$ cat config.mk
export PLATFORM = ihp-sg13g2
export DESIGN_NAME = rx_att_sched
export DESIGN_NICKNAME = d
export VERILOG_FILES = /design/src/rtl/rx_att_sched.sv
export SDC_FILE = /design/constraint.sdc
export NUM_CORES = 1
export LEC_CHECK = 0
export BUFFER_PORTS_ARGS = -buffer_cell sg13g2_buf_1
export CAP_MARGIN = 15
export CELL_PAD_IN_SITES_DETAIL_PLACEMENT = 1
export CELL_PAD_IN_SITES_GLOBAL_PLACEMENT = 2
export CORE_ASPECT_RATIO = 0.6
export CORE_MARGIN = 18
export CORE_UTILIZATION = 37
export CTS_CLUSTER_SIZE = 7
export DETAILED_ROUTE_END_ITERATION = 8
export HOLD_SLACK_MARGIN = 0.1
export PLACE_DENSITY_LB_ADDON = 0.1
export SETUP_SLACK_MARGIN = 0.5
export SLEW_MARGIN = 5
export SYNTH_ARGS = -nofsm -noshare
export SYNTH_HDL_FRONTEND = slang
export SYNTH_SLANG_ARGS = --single-unit
$ cat constraint.sdc
create_clock -name clk -period 1.1 [get_ports clk]
set_input_delay 0.165 -clock clk [delete_from_list [all_inputs] [get_ports clk]]
set_output_delay 0.165 -clock clk [all_outputs]
set_load 0.01 [all_outputs]
$ cat src/rtl/rx_att_sched.sv
// Sequencer sharing one DS3502 writer across the three RX attenuators: writes
// changed channel values in turn, skipping unchanged ones, with ack/transfer timeouts.
module rx_att_sched #(
  parameter int unsigned ACK_TIMEOUT  = 16,
  parameter int unsigned XFER_TIMEOUT = 60000
) (
  input  logic       clk,
  input  logic       rst,
  input  logic       load,
  input  logic [7:0] rx_ch1_att,
  input  logic [7:0] rx_ch2_att,
  input  logic [7:0] rx_ch3_att,
  output logic       busy,
  output logic       done,
  output logic [2:0] err,
  output logic       dev_load,
  output logic [7:0] dev_r,
  output logic [1:0] dev_sel,
  input  logic       dev_busy
);

  typedef enum logic [2:0] {IDLE, ISSUE, WAIT_ACK, WAIT_DONE, FINISH} state_t;

  localparam logic [15:0] ACK_LIM  = 16'(ACK_TIMEOUT - 1);
  localparam logic [15:0] XFER_LIM = 16'(XFER_TIMEOUT - 1);

  state_t          state_q;
  logic [1:0]      ch_q;
  logic [2:0][7:0] shadow_q;
  logic [2:0][7:0] last_q;
  logic [2:0][7:0] pend_val_q;
  logic [2:0]      last_valid_q;
  logic            pend_q;
  logic [15:0]     cnt_q;
  logic            busy_q;
  logic            done_q;
  logic            dev_load_q;
  logic [2:0]      err_q;
  logic [7:0]      dev_r_q;
  logic [1:0]      dev_sel_q;

  logic [2:0][7:0] in_vals;
  logic [2:0][7:0] start_vals;
  logic            start_now;
  logic            start_fire;
  logic            advance;
  logic            adv_last;
  logic            adv_fire;
  logic [1:0]      adv_ch;
  logic [7:0]      adv_val;

  // The skip decision for the channel being entered is made on the edge into
  // ISSUE, so dev_load can be a registered pulse during the ISSUE cycle itself.
  always_comb begin
    in_vals    = {rx_ch3_att, rx_ch2_att, rx_ch1_att};
    start_vals = (state_q == FINISH && !load) ? pend_val_q : in_vals;
    start_now  = (load && state_q == IDLE) || (state_q == FINISH && (load || pend_q));
    start_fire = !(last_valid_q[0] && start_vals[0] == last_q[0]);
    adv_ch     = ch_q + 2'd1;
    adv_last   = (ch_q == 2'd2);
    adv_val    = '0;
    adv_fire   = 1'b0;
    case (adv_ch)
      2'd1: begin
        adv_val  = shadow_q[1];
        adv_fire = !(last_valid_q[1] && shadow_q[1] == last_q[1]);
      end
      2'd2: begin
        adv_val  = shadow_q[2];
        adv_fire = !(last_valid_q[2] && shadow_q[2] == last_q[2]);
      end
      default: ;
    endcase
    advance = (state_q == ISSUE && !dev_load_q)
           || (state_q == WAIT_ACK && !dev_busy && cnt_q == ACK_LIM)
           || (state_q == WAIT_DONE && (!dev_busy || cnt_q == XFER_LIM));
  end

  always_ff @(posedge clk) begin
    if (rst) begin
      state_q      <= IDLE;
      ch_q         <= '0;
      shadow_q     <= '0;
      last_q       <= '0;
      pend_val_q   <= '0;
      last_valid_q <= '0;
      pend_q       <= 1'b0;
      cnt_q        <= '0;
      busy_q       <= 1'b0;
      done_q       <= 1'b0;
      dev_load_q   <= 1'b0;
      err_q        <= '0;
      dev_r_q      <= '0;
      dev_sel_q    <= '0;
    end else begin
      done_q     <= 1'b0;
      dev_load_q <= 1'b0;
      if (load && (state_q == ISSUE || state_q == WAIT_ACK || state_q == WAIT_DONE)) begin
        pend_q     <= 1'b1;
        pend_val_q <= in_vals;
      end
      case (state_q)
        ISSUE: begin
          if (dev_load_q) begin
            state_q <= WAIT_ACK;
            cnt_q   <= '0;
          end
        end
        WAIT_ACK: begin
          if (dev_busy) begin
            state_q <= WAIT_DONE;
            cnt_q   <= '0;
          end else if (cnt_q == ACK_LIM) begin
            err_q[ch_q]        <= 1'b1;
            last_valid_q[ch_q] <= 1'b0;
          end else begin
            cnt_q <= cnt_q + 16'd1;
          end
        end
        WAIT_DONE: begin
          if (!dev_busy) begin
            last_q[ch_q]       <= shadow_q[ch_q];
            last_valid_q[ch_q] <= 1'b1;
          end else if (cnt_q == XFER_LIM) begin
            err_q[ch_q]        <= 1'b1;
            last_valid_q[ch_q] <= 1'b0;
          end else begin
            cnt_q <= cnt_q + 16'd1;
          end
        end
        FINISH: begin
          if (!start_now) begin
            state_q <= IDLE;
            busy_q  <= 1'b0;
          end
        end
        default: ;
      endcase
      if (advance) begin
        if (adv_last) begin
          state_q   <= FINISH;
          busy_q    <= pend_q | load;
          done_q    <= 1'b1;
          dev_sel_q <= '0;
          dev_r_q   <= '0;
        end else begin
          state_q    <= ISSUE;
          ch_q       <= adv_ch;
          dev_sel_q  <= adv_ch;
          dev_r_q    <= adv_val;
          dev_load_q <= adv_fire;
        end
      end
      if (start_now) begin
        state_q    <= ISSUE;
        shadow_q   <= start_vals;
        err_q      <= '0;
        ch_q       <= '0;
        busy_q     <= 1'b1;
        pend_q     <= 1'b0;
        dev_sel_q  <= '0;
        dev_r_q    <= start_vals[0];
        dev_load_q <= start_fire;
      end
    end
  end

  assign busy     = busy_q;
  assign done     = done_q;
  assign err      = err_q;
  assign dev_load = dev_load_q;
  assign dev_r    = dev_r_q;
  assign dev_sel  = dev_sel_q;

endmodule

# Word-level counts from Yosys, hierarchy flattened
# Cells that the tools add are included.
[op_classes] add_sub_neg=2 magnitude_cmp=2 eq_ne=24 n_mux=44 bitwise_logic=8 n_reduce_logical=40
[ops] operator="$mux W16" count=5
[ops] operator="$pmux W16 S3" count=1
[ops] operator="$mux W8" count=5
[ops] operator="$mux W3" count=12
[ops] operator="$bwmux W24" count=1
[ops] operator="$eq A8 B8 Y1" count=3
[ops] operator="$mux W24" count=1
[ops] operator="$add A16 B1 Y16 const B" count=1
[ops] operator="$bmux W8 S2" count=1
[ops] operator="$demux W8 S2" count=1
[ops] operator="$eq A16 B16 Y1 const B" count=1
[ops] operator="$eq A16 B4 Y1 const B" count=1
[ops] operator="$pmux W8 S2" count=1
[ops] operator="$logic_and A1 B1 Y1" count=12
[ops] operator="$pmux W3 S2" count=2
[ops] operator="$mux W1" count=10
[ops] operator="$reduce_and A5 Y1" count=2
[ops] operator="$ne A3 B3 Y1 const B" count=3
[ops] operator="$pmux W3 S3" count=1
[ops] operator="$ne A2 B2 Y1 const B" count=4
[ops] operator="$ne A4 B4 Y1 const B" count=2
[ops] operator="$logic_or A1 B1 Y1" count=7
[ops] operator="$eq A3 B2 Y1 const B" count=2
[ops] operator="$logic_not A1 Y1" count=6
[ops] operator="26 further kinds" count=35
[word_totals] ff_bits=113

# Logic depth before layout (Yosys ltp)
# Gate-level depths: netlist of run 1.
[depth] ltp_word=9 depth_mapped=11 mapped_depth_nobuf=6

# Worst setup path before layout of run 1
# Ideal clock, no wire load.
[synth_timing] path_kind="reg-to-reg" startpoint="register cnt_q[13]" endpoint="register cnt_q[7]" setup_ns=0.120 arrival_ns=1.117 t_required_ns=0.980 path_slack_ns=-0.138 path_stages_with_launch=11 period_less_slack_ns=1.238 path_cell_list="dfrbpq_1 -> nor4_2 -> and4_1 -> o21ai_1 -> buf_4 -> and2_1 -> buf_4 -> a21o_1 -> buf_8 -> buf_16 -> nor2_2"
[synth_via] elab_chain_len=3 elab_cells_between_ends=5 classes_between="4 x eq/ne; 1 x reduce/logical"
[synth_rtl] item="start: declaration" line_no="34" source="logic [15:0] cnt_q;"
[synth_rtl] item="start signal: assignment" line_no="117" source="cnt_q <= cnt_q + 16'd1;"
[synth_rtl] item="start signal: assignment" line_no="128" source="cnt_q <= cnt_q + 16'd1;"
[synth_rtl] item="$eq A16 B4 Y1 / $eq A16 B16 Y1 (equally long branches)" line_no="113, 124"
[synth_rtl] item="$ne A3 B3 Y1 (no source line) / $ne A2 B2 Y1 (equally long branches)"
[synth_rtl] item="$reduce_and A5 Y1 (no source line) *"
# Mark *: on every way between the ends. The rest lies on a longest branch, timed or not.
# A chain may end at the register's enable or synchronous reset.

# Worst setup path in the final report of run 1
[layout_timing] startpoint="register cnt_q[4]" endpoint="register ch_q[1]"
[layout_via] elab_chain_len=5 elab_cells_between_ends=8 classes_between="2 x eq/ne; 6 x reduce/logical"
[layout_rtl] item="$eq A16 B4 Y1 / $eq A16 B16 Y1 (equally long branches)" line_no="75, 76"
[layout_rtl] item="$logic_and A1 B1 Y1 / $logic_or A1 B1 Y1 (equally long branches)" line_no="75, 76"
[layout_rtl] item="$logic_or A1 B1 Y1 / $logic_and A1 B1 Y1 (equally long branches)" line_no="75, 76"
[layout_rtl] item="$logic_or A1 B1 Y1 *" line_no="76" source="|| (state_q == WAIT_DONE && (!dev_busy || cnt_q == XFER_LIM));"
[layout_rtl] item="$reduce_and A2 Y1 (no source line) *"
[layout_rtl] item="end signal: assignment" line_no="148" source="ch_q <= adv_ch;"
[layout_rtl] item="end: declaration" line_no="28" source="logic [1:0] ch_q;"
# Marked as above.

==> flow_metrics.env, run 1 <==
export IMPL_first_pass_iters=4
export IMPL_stdcell_area_um2=18100
export IMPL_insertedDiodeCount=0
export IMPL_whs_ns=0.131
export IMPL_cts_sinks=113
export IMPL_grt_pass1_vias=6438
export IMPL_initial_core_util_pct=38.3
export IMPL_viasPerCell=5.52
export IMPL_synthDistinctLibCells=35
export IMPL_remaining_drc_errors=0
export IMPL_power_leakage_uw=0.702
export IMPL_crit_type="flip-flop to flip-flop"
export IMPL_max_slew_margin_pct=88.1
export IMPL_cp_end_kind="flip-flop"
export IMPL_final_max_slew_violation_count=0
export IMPL_regToRegSetupSlack_ns=-0.28
export IMPL_yosys_warnings=1
export IMPL_start_kind="flip-flop"
export IMPL_hold_path_end="shadow_q[16]"
export IMPL_syn2layout_area_growth_pct=66.0
export IMPL_syn_area_per_cell_um2=16.7
export IMPL_clock_power_share_pct=41.5
export IMPL_die_width_um=258
export IMPL_io_buffers=43
export IMPL_drv_cap=0
export IMPL_ys_seq_area_share_pct=50.8
export IMPL_power_frac_comb_pct=17.0
export IMPL_grt_pass1_wl_um=46500
export IMPL_htree_levels=5
export IMPL_pwr_density_cell_nw_per_um2=818
export IMPL_min_path_cells=4
export IMPL_clk_latency_ns=0.37
export IMPL_slowest_delay_ns=0.21
export IMPL_wl_metal3_um=13500
export IMPL_wl_metal4_um=805
export IMPL_setup_violations_final=113
export IMPL_coreArea_um2=28400
export IMPL_violations="fanout limit, setup timing"
export IMPL_power_switching_share_pct=21.5
export IMPL_placed_area_um2=13200
export IMPL_r2r_start="cnt_q[4]"
export IMPL_ys_ff_latch=113
export IMPL_crit_fanout=7
export IMPL_hold_viol=0
export IMPL_clk_pin_slew_worst_paths_ns=0.03
export IMPL_max_slew_worst_pin_slew_ns=0.299
export IMPL_io_pins=44
export IMPL_drive_above_1_share_pct=43.5
export IMPL_r2r_end="ch_q[1]"
export IMPL_fanout_violations=1
export IMPL_dr_total_vias=5883
export IMPL_p_seq_share_pct=41.5
export IMPL_min_delay_start="rx_ch3_att[0]"
export IMPL_synthesis_instances=654
export IMPL_num_tap_cells=0
export IMPL_wl_per_cell_um=29.6
export IMPL_run_status="complete, but fails checks"
export IMPL_fin_nets=1081
export IMPL_internal_power_uw=11600
export IMPL_place_hpwl_um=20900
export IMPL_fin_crit_ns=1.38
export IMPL_period_share_pct=125
export IMPL_ir_drop_v=0.0117
export IMPL_grt_antenna_before_repair=0
export IMPL_drt_total_wl_um=31600
export IMPL_cp_cell_sequence="nand4_1, nor4_2, o21ai_1, buf_4, and2_2, buf_8, buf_16, buf_16, o21ai_1, a21oi_1"
export IMPL_antenna_left=0
export IMPL_cp_arrival_ns=1.62
export IMPL_core_rowCount=34
export IMPL_grt_ovfl_total=0
export IMPL_drtIter0Drc=275
export IMPL_clock_skew_ns=0.00730
export IMPL_die_area_um2=43500
export IMPL_hp_class="input port to flip-flop"
export IMPL_r2r_cells=10
export IMPL_gp_congestion=0.465
export IMPL_cts_tree="built"
export IMPL_metal2Wirelength_um=17300
export IMPL_p_sw_uw=3180
export IMPL_cts_buffers=49
export IMPL_setup_slack_ns=-0.279
export IMPL_synth_area_um2=10900
export IMPL_cts_root_buf="buf_8"
export IMPL_grt_max_degree=17
export IMPL_rsz0062_at_grt="yes"
export IMPL_grt_total_usage_pct=9.28
export IMPL_slowest_stage="dfrbpq_1"
export IMPL_crit_required_ns=1.34
export IMPL_finalSetupTns_ns=-15.42
export IMPL_clk_path_buf_depth=3
export IMPL_fmax_mhz=725
export IMPL_fp_dieH_um=169
[cell usage in the layout (no fill, tap or decap), drive strengths merged, types with 25 or more instances in the layout]
cell type | Yosys | final
dfrbpq | 113 | 113
inv | 14 | 29
nor2 | 92 | 92
nor4 | 30 | 30
tiehi | 1 | 113
dlygate4sd3 | 0 | 25
nand2 | 90 | 90
a21oi | 59 | 59
mux2 | 33 | 33
nor3 | 46 | 46
buf | 52 | 312
[state kept, by name (all words and copies together) (netlist names)]
name / cells
busy: 1
ch_q: 2
shadow_q: 24
err: 3
dev_sel: 2
pend_val_q: 24
done: 1
state_q: 3
cnt_q: 16
last_q: 24
last_valid_q: 3
dev_load: 1
pend_q: 1
dev_r: 8
[kinds of logic (layout without fill, tap and decap cells)]
| family | count (synthesis) | after routing | share of synthesized area [%] |
|---|---|---|---|
| AO/OA/AOI/OAI | 86 | 86 | 7.56 |
| XOR/XNOR | 37 | 37 | 4.93 |
| buffers and inverters | 66 | 366 | 5.71 |
| flip-flops | 113 | 113 | 50.8 |
| multiplexers | 33 | 33 | 5.50 |
| other | 1 | 113 | 0.0666 |
| AND/OR/NAND/NOR | 318 | 318 | 25.4 |
[how the worst max path moves through the flow]
stage / cells past startpoint / to / startpoint / slack (ns)
3_3_place_gp: 7 / dev_load / state_q[0] / -0.41
5_1_grt: 8 / cnt_q[14] / cnt_q[4] / -0.37
3_5_place_dp: 7 / dev_load / state_q[0] / -0.52
6_report: 10 / ch_q[1] / cnt_q[4] / -0.28
2_1_floorplan: 11 / cnt_q[7] / cnt_q[4] / -0.13
4_1_cts: 9 / cnt_q[14] / cnt_q[0] / -0.20
[cells in the mapped netlist, drive strengths merged]
| library cell | n | area share, % |
|---|---|---|
| a21o | 1 | 0.12 |
| a21oi | 59 | 5.0 |
| a221oi | 3 | 0.40 |
| a22oi | 10 | 1.0 |
| and2 | 5 | 0.42 |
| and3 | 2 | 0.23 |
| and4 | 4 | 0.53 |
| buf | 52 | 5.0 |
| dfrbpq | 113 | 51 |
| inv | 14 | 0.70 |
| mux2 | 33 | 5.5 |
| nand2 | 90 | 6.0 |
| nand2b | 10 | 0.83 |
| nand3 | 9 | 0.75 |
| nand4 | 18 | 1.8 |
| nor2 | 92 | 6.5 |
| nor2b | 8 | 0.77 |
| nor3 | 46 | 4.0 |
| nor4 | 30 | 3.2 |
| o21ai | 13 | 1.1 |
| or2 | 2 | 0.17 |
| or3 | 1 | 0.12 |
| or4 | 1 | 0.13 |
| tiehi | 1 | 0.067 |
| xnor2 | 15 | 2.0 |
| xor2 | 22 | 2.9 |
[worst max-delay path, delay by kind of cell, from the launching register on]
family | cells | cell delay, ns
buffers and inverters | 4 | 0.33
AOI/OAI and AO/OA | 3 | 0.26
DFF | 1 | 0.21
and+or+nand+nor | 3 | 0.45
[metrics by stage]
stage	power, uW	utilization [%]	worst slack (ns)	std cells
5_1_grt	15300	63.6	-0.372	1066
3_5_place_dp	7670	46.4	-0.517	915
2_1_floorplan	7080	-	-0.131	766
3_3_place_gp	7620	46.4	-0.409	915
6_report	14800	63.6	-0.279	1066
4_1_cts	14400	59.5	-0.200	1048
[repair_timing]
| item | CTS | global route |
|---|---|---|
| endpoints found under the setup margin | 129 | 129 |
| hold buffers | 25 | 0 |
| resized for setup | 220 | 154 |
| setup buffers | 44 | 18 |
| endpoints found under the hold margin | 28 | 0 |
| pin swaps | 42 | 108 |
[power groups by stage]
stage / Combinational (uW) / Clock (uW) / Sequential [uW]
2_1_floorplan: 975 / 0 / 6110
3_3_place_gp: 1490 / 0 / 6140
3_5_place_dp: 1530 / 0 / 6150
4_1_cts: 2100 / 6160 / 6130
5_1_grt: 2690 / 6430 / 6170
6_report: 2520 / 6140 / 6150
[layer usage]
metal	up-vias	part of all wire (%)	global-route usage, %
Metal1	3052	-	-
Metal2	2731	55	23.0
Metal5	-	0	0
Metal4	0	2.5	0
Metal3	100	43	14.9
[layout make-up]
| class | instances | area, um2 |
|---|---|---|
| tie | 113 | 820 |
| sequential | 113 | 5570 |
| multi-input combinational | 474 | 6080 |
| clock buffer | 49 | 1500 |
| inverter | 14 | 79.8 |
| clock inverter | 15 | 81.6 |
| fill | 1735 | 10400 |
| timing repair buffer | 288 | 3950 |
(Power assumes the default switching activity.)
==> run 2: changes to the inputs <==
Settings changed: CAP_MARGIN 15 to 20, CORE_ASPECT_RATIO 0.6 to 0.75.
==> run 2 against run 1 <==
The flow still finishes with violations (fanout limit, setup timing). Core utilization down 1.9 points. Design area fell by 0.59%. Clock power about the same. Critical path depth is 1 lower. Sequential cell count did not move. Hold slack is essentially flat. Setup slack improved by 0.040 ns. Clock skew decreased by 0.0025 ns. Combinational power is 2% lower. Clock-buffer cell count stayed put. Global-route usage fell by 0.083 points. Critical endpoint is now cnt_q[15]. Highest routed layer unchanged.
==> flow_metrics.env, run 2 (synthesis gave the netlist of run 1 again) <==
export IMPL_clk_latency_ns=0.37
export IMPL_grt_pass1_wl_um=45400
export IMPL_cts_sinks=113
export IMPL_crit_required_ns=1.35
export IMPL_run_status="complete, but fails checks"
export IMPL_ir_drop_v=0.00936
export IMPL_total_power_uw=14700
export IMPL_clock_skew_ns=0.00480
export IMPL_initial_core_util_pct=37.4
export IMPL_placed_area_um2=13400
export IMPL_fin_crit_ns=1.34
export IMPL_io_buffers=43
export IMPL_die_width_um=234
export IMPL_die_area_um2=43200
export IMPL_stdcell_area_um2=18000
export IMPL_largestRegisters="last_q (24), pend_val_q (24), shadow_q (24)"
export IMPL_final_util_pct=61.7
export IMPL_dr_total_vias=5799
export IMPL_max_slew_worst_pin_slew_ns=0.277
export IMPL_io_pins=44
export IMPL_cp_arrival_ns=1.59
export IMPL_coreArea_um2=29200
export IMPL_cts_root_buf="buf_8"
export IMPL_nFillCells=1829
export IMPL_mostFrequentLayoutCell="buf_1"
export IMPL_insertedDiodeCount=0
export IMPL_first_pass_iters=4
export IMPL_crit_type="flip-flop to flip-flop"
export IMPL_max_slew_margin_pct=88.9
export IMPL_remaining_drc_errors=0
export IMPL_grt_antenna_before_repair=0
export IMPL_hp_class="input port to flip-flop"
export IMPL_drtIter0Drc=187
export IMPL_syn2layout_area_growth_pct=65.0
export IMPL_cts_tree="built"
export IMPL_fin_nets=1087
export IMPL_wl_per_cell_um=27.6
export IMPL_fanout_violations=1
export IMPL_drive_above_1_share_pct=40.0
export IMPL_viasPerCell=5.41
export IMPL_clk_pin_slew_worst_paths_ns=0.02
export IMPL_start_kind="flip-flop"
export IMPL_hold_viol=0
export IMPL_fp_dieH_um=185
export IMPL_grt_total_usage_pct=9.19
export IMPL_drv_cap=0
export IMPL_power_leakage_uw=0.746
export IMPL_pwr_density_cell_nw_per_um2=818
export IMPL_cp_end_kind="flip-flop"
export IMPL_layout_common_cells="buf_1, tiehi, dfrbpq_1"
export IMPL_fmax_mhz=747
export IMPL_gp_congestion=0.463
export IMPL_htree_levels=5
export IMPL_setup_slack_ns=-0.239
export IMPL_period_share_pct=122
export IMPL_final_max_slew_violation_count=0
export IMPL_violations="fanout limit, setup timing"
export IMPL_antenna_left=0
export IMPL_cts_buffers=49
export IMPL_rsz0062_at_grt="yes"
export IMPL_clk_path_buf_depth=3
export IMPL_core_rowCount=39
export IMPL_grt_pass1_vias=6470
export IMPL_crit_fanout=5
export IMPL_grt_max_degree=17
export IMPL_num_tap_cells=0
export IMPL_drt_total_wl_um=29600
export IMPL_grt_ovfl_total=0
export IMPL_place_hpwl_um=20200
export IMPL_whs_ns=0.131
export IMPL_setup_violations_final=113
-- run 2: changes by cell type in the layout (fill, tap and decap cells not counted), sizes merged --
cell	before	now
buf	312	318
-- run 2: area by class of cell --
cell class | instances | area [um2] | share of cell area [%]
Inverter | 14 | 76.2 | 0.424
Tie cell | 113 | 820 | 4.56
Sequential cell | 113 | 5570 | 31.0
Timing Repair Buffer | 294 | 3930 | 21.9
Clock buffer | 49 | 1500 | 8.37
Clock inverter | 15 | 81.6 | 0.454
Multi-Input combinational cell | 474 | 5990 | 33.3
-- run 2: worst max-delay path, cell delays in order, from the launching register on --
cell	delay, ns
dfrbpq_2	0.22
buf_4	0.12
nand2_1	0.09
nand3_1	0.11
buf_2	0.10
buf_1	0.08
and4_1	0.17
nand4_1	0.14
xor2_1	0.14
nor2_2	0.05
-- run 2: routing by layer --
metal   track usage (%)  routed length (um)  up-vias
Metal3             14.7               12700       67
Metal2             23.0               16400     2676
Metal4                0                 492        0
Metal1                -                   -     3056
Metal5                0                   0        -
-- run 2: path summary, 6_finish.rpt --
| kind | start | to | slack, ns | cells after the start |
|---|---|---|---|---|
| min reg2reg | dev_sel[1] | dev_sel[1] | 0.30 | 2 |
| min | rst | state_q[0] | 0.13 | 3 |
| max | state_q[1] | cnt_q[15] | -0.24 | 9 |
| max reg2reg | state_q[1] | cnt_q[15] | -0.24 | 9 |
-- run 2: repair_timing --
item	CTS	global route
gates resized for setup	237	93
setup buffers	36	22
endpoints found under the hold margin	25	0
setup endpoints to repair	129	129
cloned	0	0
hold buffers	25	0
pin swaps	56	63
-- run 2: power by group --
group / switching, uW / internal (uW) / total [uW]
combinational: 1160 / 1300 / 2460
clock: 1770 / 4340 / 6120
sequential: 163 / 5970 / 6130
total: 3090 / 11600 / 14700
-- run 2: per-stage QoR --
stage | setup slack, ns | setup TNS [ns] | std cells
after floorplan | -0.131 | -1.69 | 766
after detailed placement | -0.404 | -17.91 | 925
final | -0.239 | -16.21 | 1072
after global placement | -0.376 | -16.87 | 925
after CTS | -0.196 | -10.25 | 1050
after global routing | -0.344 | -25.37 | 1072
==> run 3: changes to the inputs <==
Settings changed: BUFFER_PORTS_ARGS -buffer_cell sg13g2_buf_1 to -buffer_cell sg13g2_buf_2.
==> run 3 against run 2 <==
The flow still finishes with violations (fanout limit, setup timing). Register-to-register slack lost 0.03 ns. Clock-buffer cell count is the same. Sequential share of layout area grew 0.26 points. Sequential power is essentially flat. Largest cell class unchanged. Fmax shrank 2.0%. Clock power is essentially flat. First-iteration DRC count grew 34%. Via count shrank 0.86%. Sequential cell count is the same. Total power shrank 0.89%. Core utilization shrank 0.50 points.
==> flow_metrics.env, run 3 (synthesis gave the netlist of run 1 again) <==
export IMPL_run_status="complete, but fails checks"
export IMPL_violations="fanout limit, setup timing"
export IMPL_crit_type="flip-flop to flip-flop"
export IMPL_io_pins=44
export IMPL_fin_nets=1080
export IMPL_drive_above_1_share_pct=43.8
export IMPL_max_slew_margin_pct=89.7
export IMPL_mostFrequentLayoutCell="buf_1"
export IMPL_clk_latency_ns=0.37
export IMPL_insertedDiodeCount=0
export IMPL_hp_class="input port to flip-flop"
export IMPL_grt_total_usage_pct=8.93
export IMPL_pwr_density_cell_nw_per_um2=817
export IMPL_antenna_left=0
export IMPL_cts_tree="built"
export IMPL_clk_pin_slew_worst_paths_ns=0.03
export IMPL_ir_drop_v=0.0118
export IMPL_final_util_pct=61.2
export IMPL_rsz0062_at_grt="yes"
export IMPL_viasPerCell=5.40
export IMPL_initial_core_util_pct=37.4
export IMPL_clock_power_share_pct=41.8
export IMPL_cts_root_buf="buf_8"
export IMPL_stdcell_area_um2=17800
export IMPL_cts_buffers=49
export IMPL_final_max_slew_violation_count=0
export IMPL_power_switching_share_pct=21.0
export IMPL_first_pass_iters=4
export IMPL_cts_sinks=113
export IMPL_fmax_mhz=732
export IMPL_drtIter0Drc=250
export IMPL_placed_area_um2=13300
export IMPL_power_frac_comb_pct=16.2
export IMPL_setup_violations_final=89
export IMPL_clock_skew_ns=0.00849
export IMPL_crit_required_ns=1.35
export IMPL_grt_antenna_before_repair=0
export IMPL_setup_slack_ns=-0.266
export IMPL_clk_path_buf_depth=3
export IMPL_internal_power_uw=11500
export IMPL_period_share_pct=124
export IMPL_p_sw_uw=3060
export IMPL_cp_arrival_ns=1.62
export IMPL_num_tap_cells=0
export IMPL_crit_fanout=4
export IMPL_cp_end_kind="flip-flop"
export IMPL_remaining_drc_errors=0
export IMPL_power_leakage_uw=0.756
export IMPL_drt_total_wl_um=29300
export IMPL_fanout_violations=1
export IMPL_syn2layout_area_growth_pct=63.6
export IMPL_grt_max_degree=17
export IMPL_dr_total_vias=5749
export IMPL_grt_pass1_wl_um=44200
export IMPL_core_rowCount=39
export IMPL_coreArea_um2=29200
export IMPL_largestRegisters="last_q (24), pend_val_q (24), shadow_q (24)"
export IMPL_io_buffers=43
export IMPL_layout_common_cells="buf_1, tiehi, dfrbpq_1"
export IMPL_total_power_uw=14600
export IMPL_gp_congestion=0.460
export IMPL_fin_crit_ns=1.37
export IMPL_place_hpwl_um=20300
export IMPL_fp_dieH_um=185
export IMPL_die_area_um2=43200
export IMPL_p_seq_share_pct=42.0
export IMPL_start_kind="flip-flop"
export IMPL_drv_cap=0
export IMPL_wl_per_cell_um=27.5
export IMPL_hold_viol=0
export IMPL_htree_levels=5
export IMPL_grt_ovfl_total=0
export IMPL_die_width_um=234
export IMPL_grt_pass1_vias=6213
export IMPL_max_slew_worst_pin_slew_ns=0.259
==> run 3: cell count changes in the layout (fill, tap and decap cells not counted), moves of 3 or more <==
cell     change
a21oi_2      -7
nand2_1     -14
nor3_2       +3
buf_4        -9
buf_16       -3
nand2_2     +14
buf_1       -35
nor3_1       -3
buf_2       +41
a21oi_1      +7
==> run 3: layer usage <==
layer	part of all wire, %	routed length (um)	track usage (%)	up-vias
Metal4	1.0	299	0.0205	0
Metal2	57	16700	22.6	2658
Metal1	-	-	-	3036
Metal3	42	12400	14.1	55
Metal5	0	0	0	-
==> run 3: cell type report <==
cell class	instances	area, um2
clock buffer	49	1500
clock inverter	15	81.6
fill	1807	11300
inverter	14	76.2
multi-input combinational	474	6020
sequential	113	5570
tie	113	820
timing repair buffer	287	3760
==> run 3: power groups by stage <==
stage | Clock [uW] | Combinational [uW] | Sequential [uW]
6_report | 6100 | 2360 | 6120
5_1_grt | 6400 | 2540 | 6140
4_1_cts | 6140 | 2110 | 6120
3_5_place_dp | 0 | 1550 | 6130
3_3_place_gp | 0 | 1510 | 6120
2_1_floorplan | 0 | 975 | 6110
==> run 3: critical path, cell delays in order (launching register included) <==
cell and delay, ns:
dfrbpq_2 0.20, nor2b_2 0.10, and4_1 0.09, o21ai_1 0.14, buf_1 0.11, buf_2 0.08
buf_8 0.07, buf_2 0.08, nand4_1 0.17, xor2_1 0.15, nor2_2 0.05
==> run 3: final timing paths <==
kind	startpoint	to	slack, ns	cells after the start
setup reg to reg	state_q[1]	cnt_q[5]	-0.27	10
setup / recovery	state_q[1]	cnt_q[5]	-0.27	10
hold reg to reg	pend_val_q[9]	pend_val_q[9]	0.29	2
hold / removal	rst	pend_q	0.14	4
==> run 3: timing repair <==
item                                   4_1_cts  5_1_grt
pin swaps                                   95       59
setup endpoints to repair                  129      129
endpoints found under the hold margin       31        0
setup buffers                               34       22
resized for setup                          217      100
hold buffers                                25        0
==> run 3: stage by stage <==
step / TNS, ns / std cells / setup slack (ns) / hold WS, ns
floorplan: -1.69 / 766 / -0.131 / 0.264
global placement: -16.46 / 920 / -0.294 / 0.284
detailed placement: -18.63 / 920 / -0.309 / 0.284
CTS: -5.60 / 1043 / -0.172 / 0.114
global route: -19.42 / 1065 / -0.344 / 0.103
finish: -11.49 / 1065 / -0.266 / 0.135
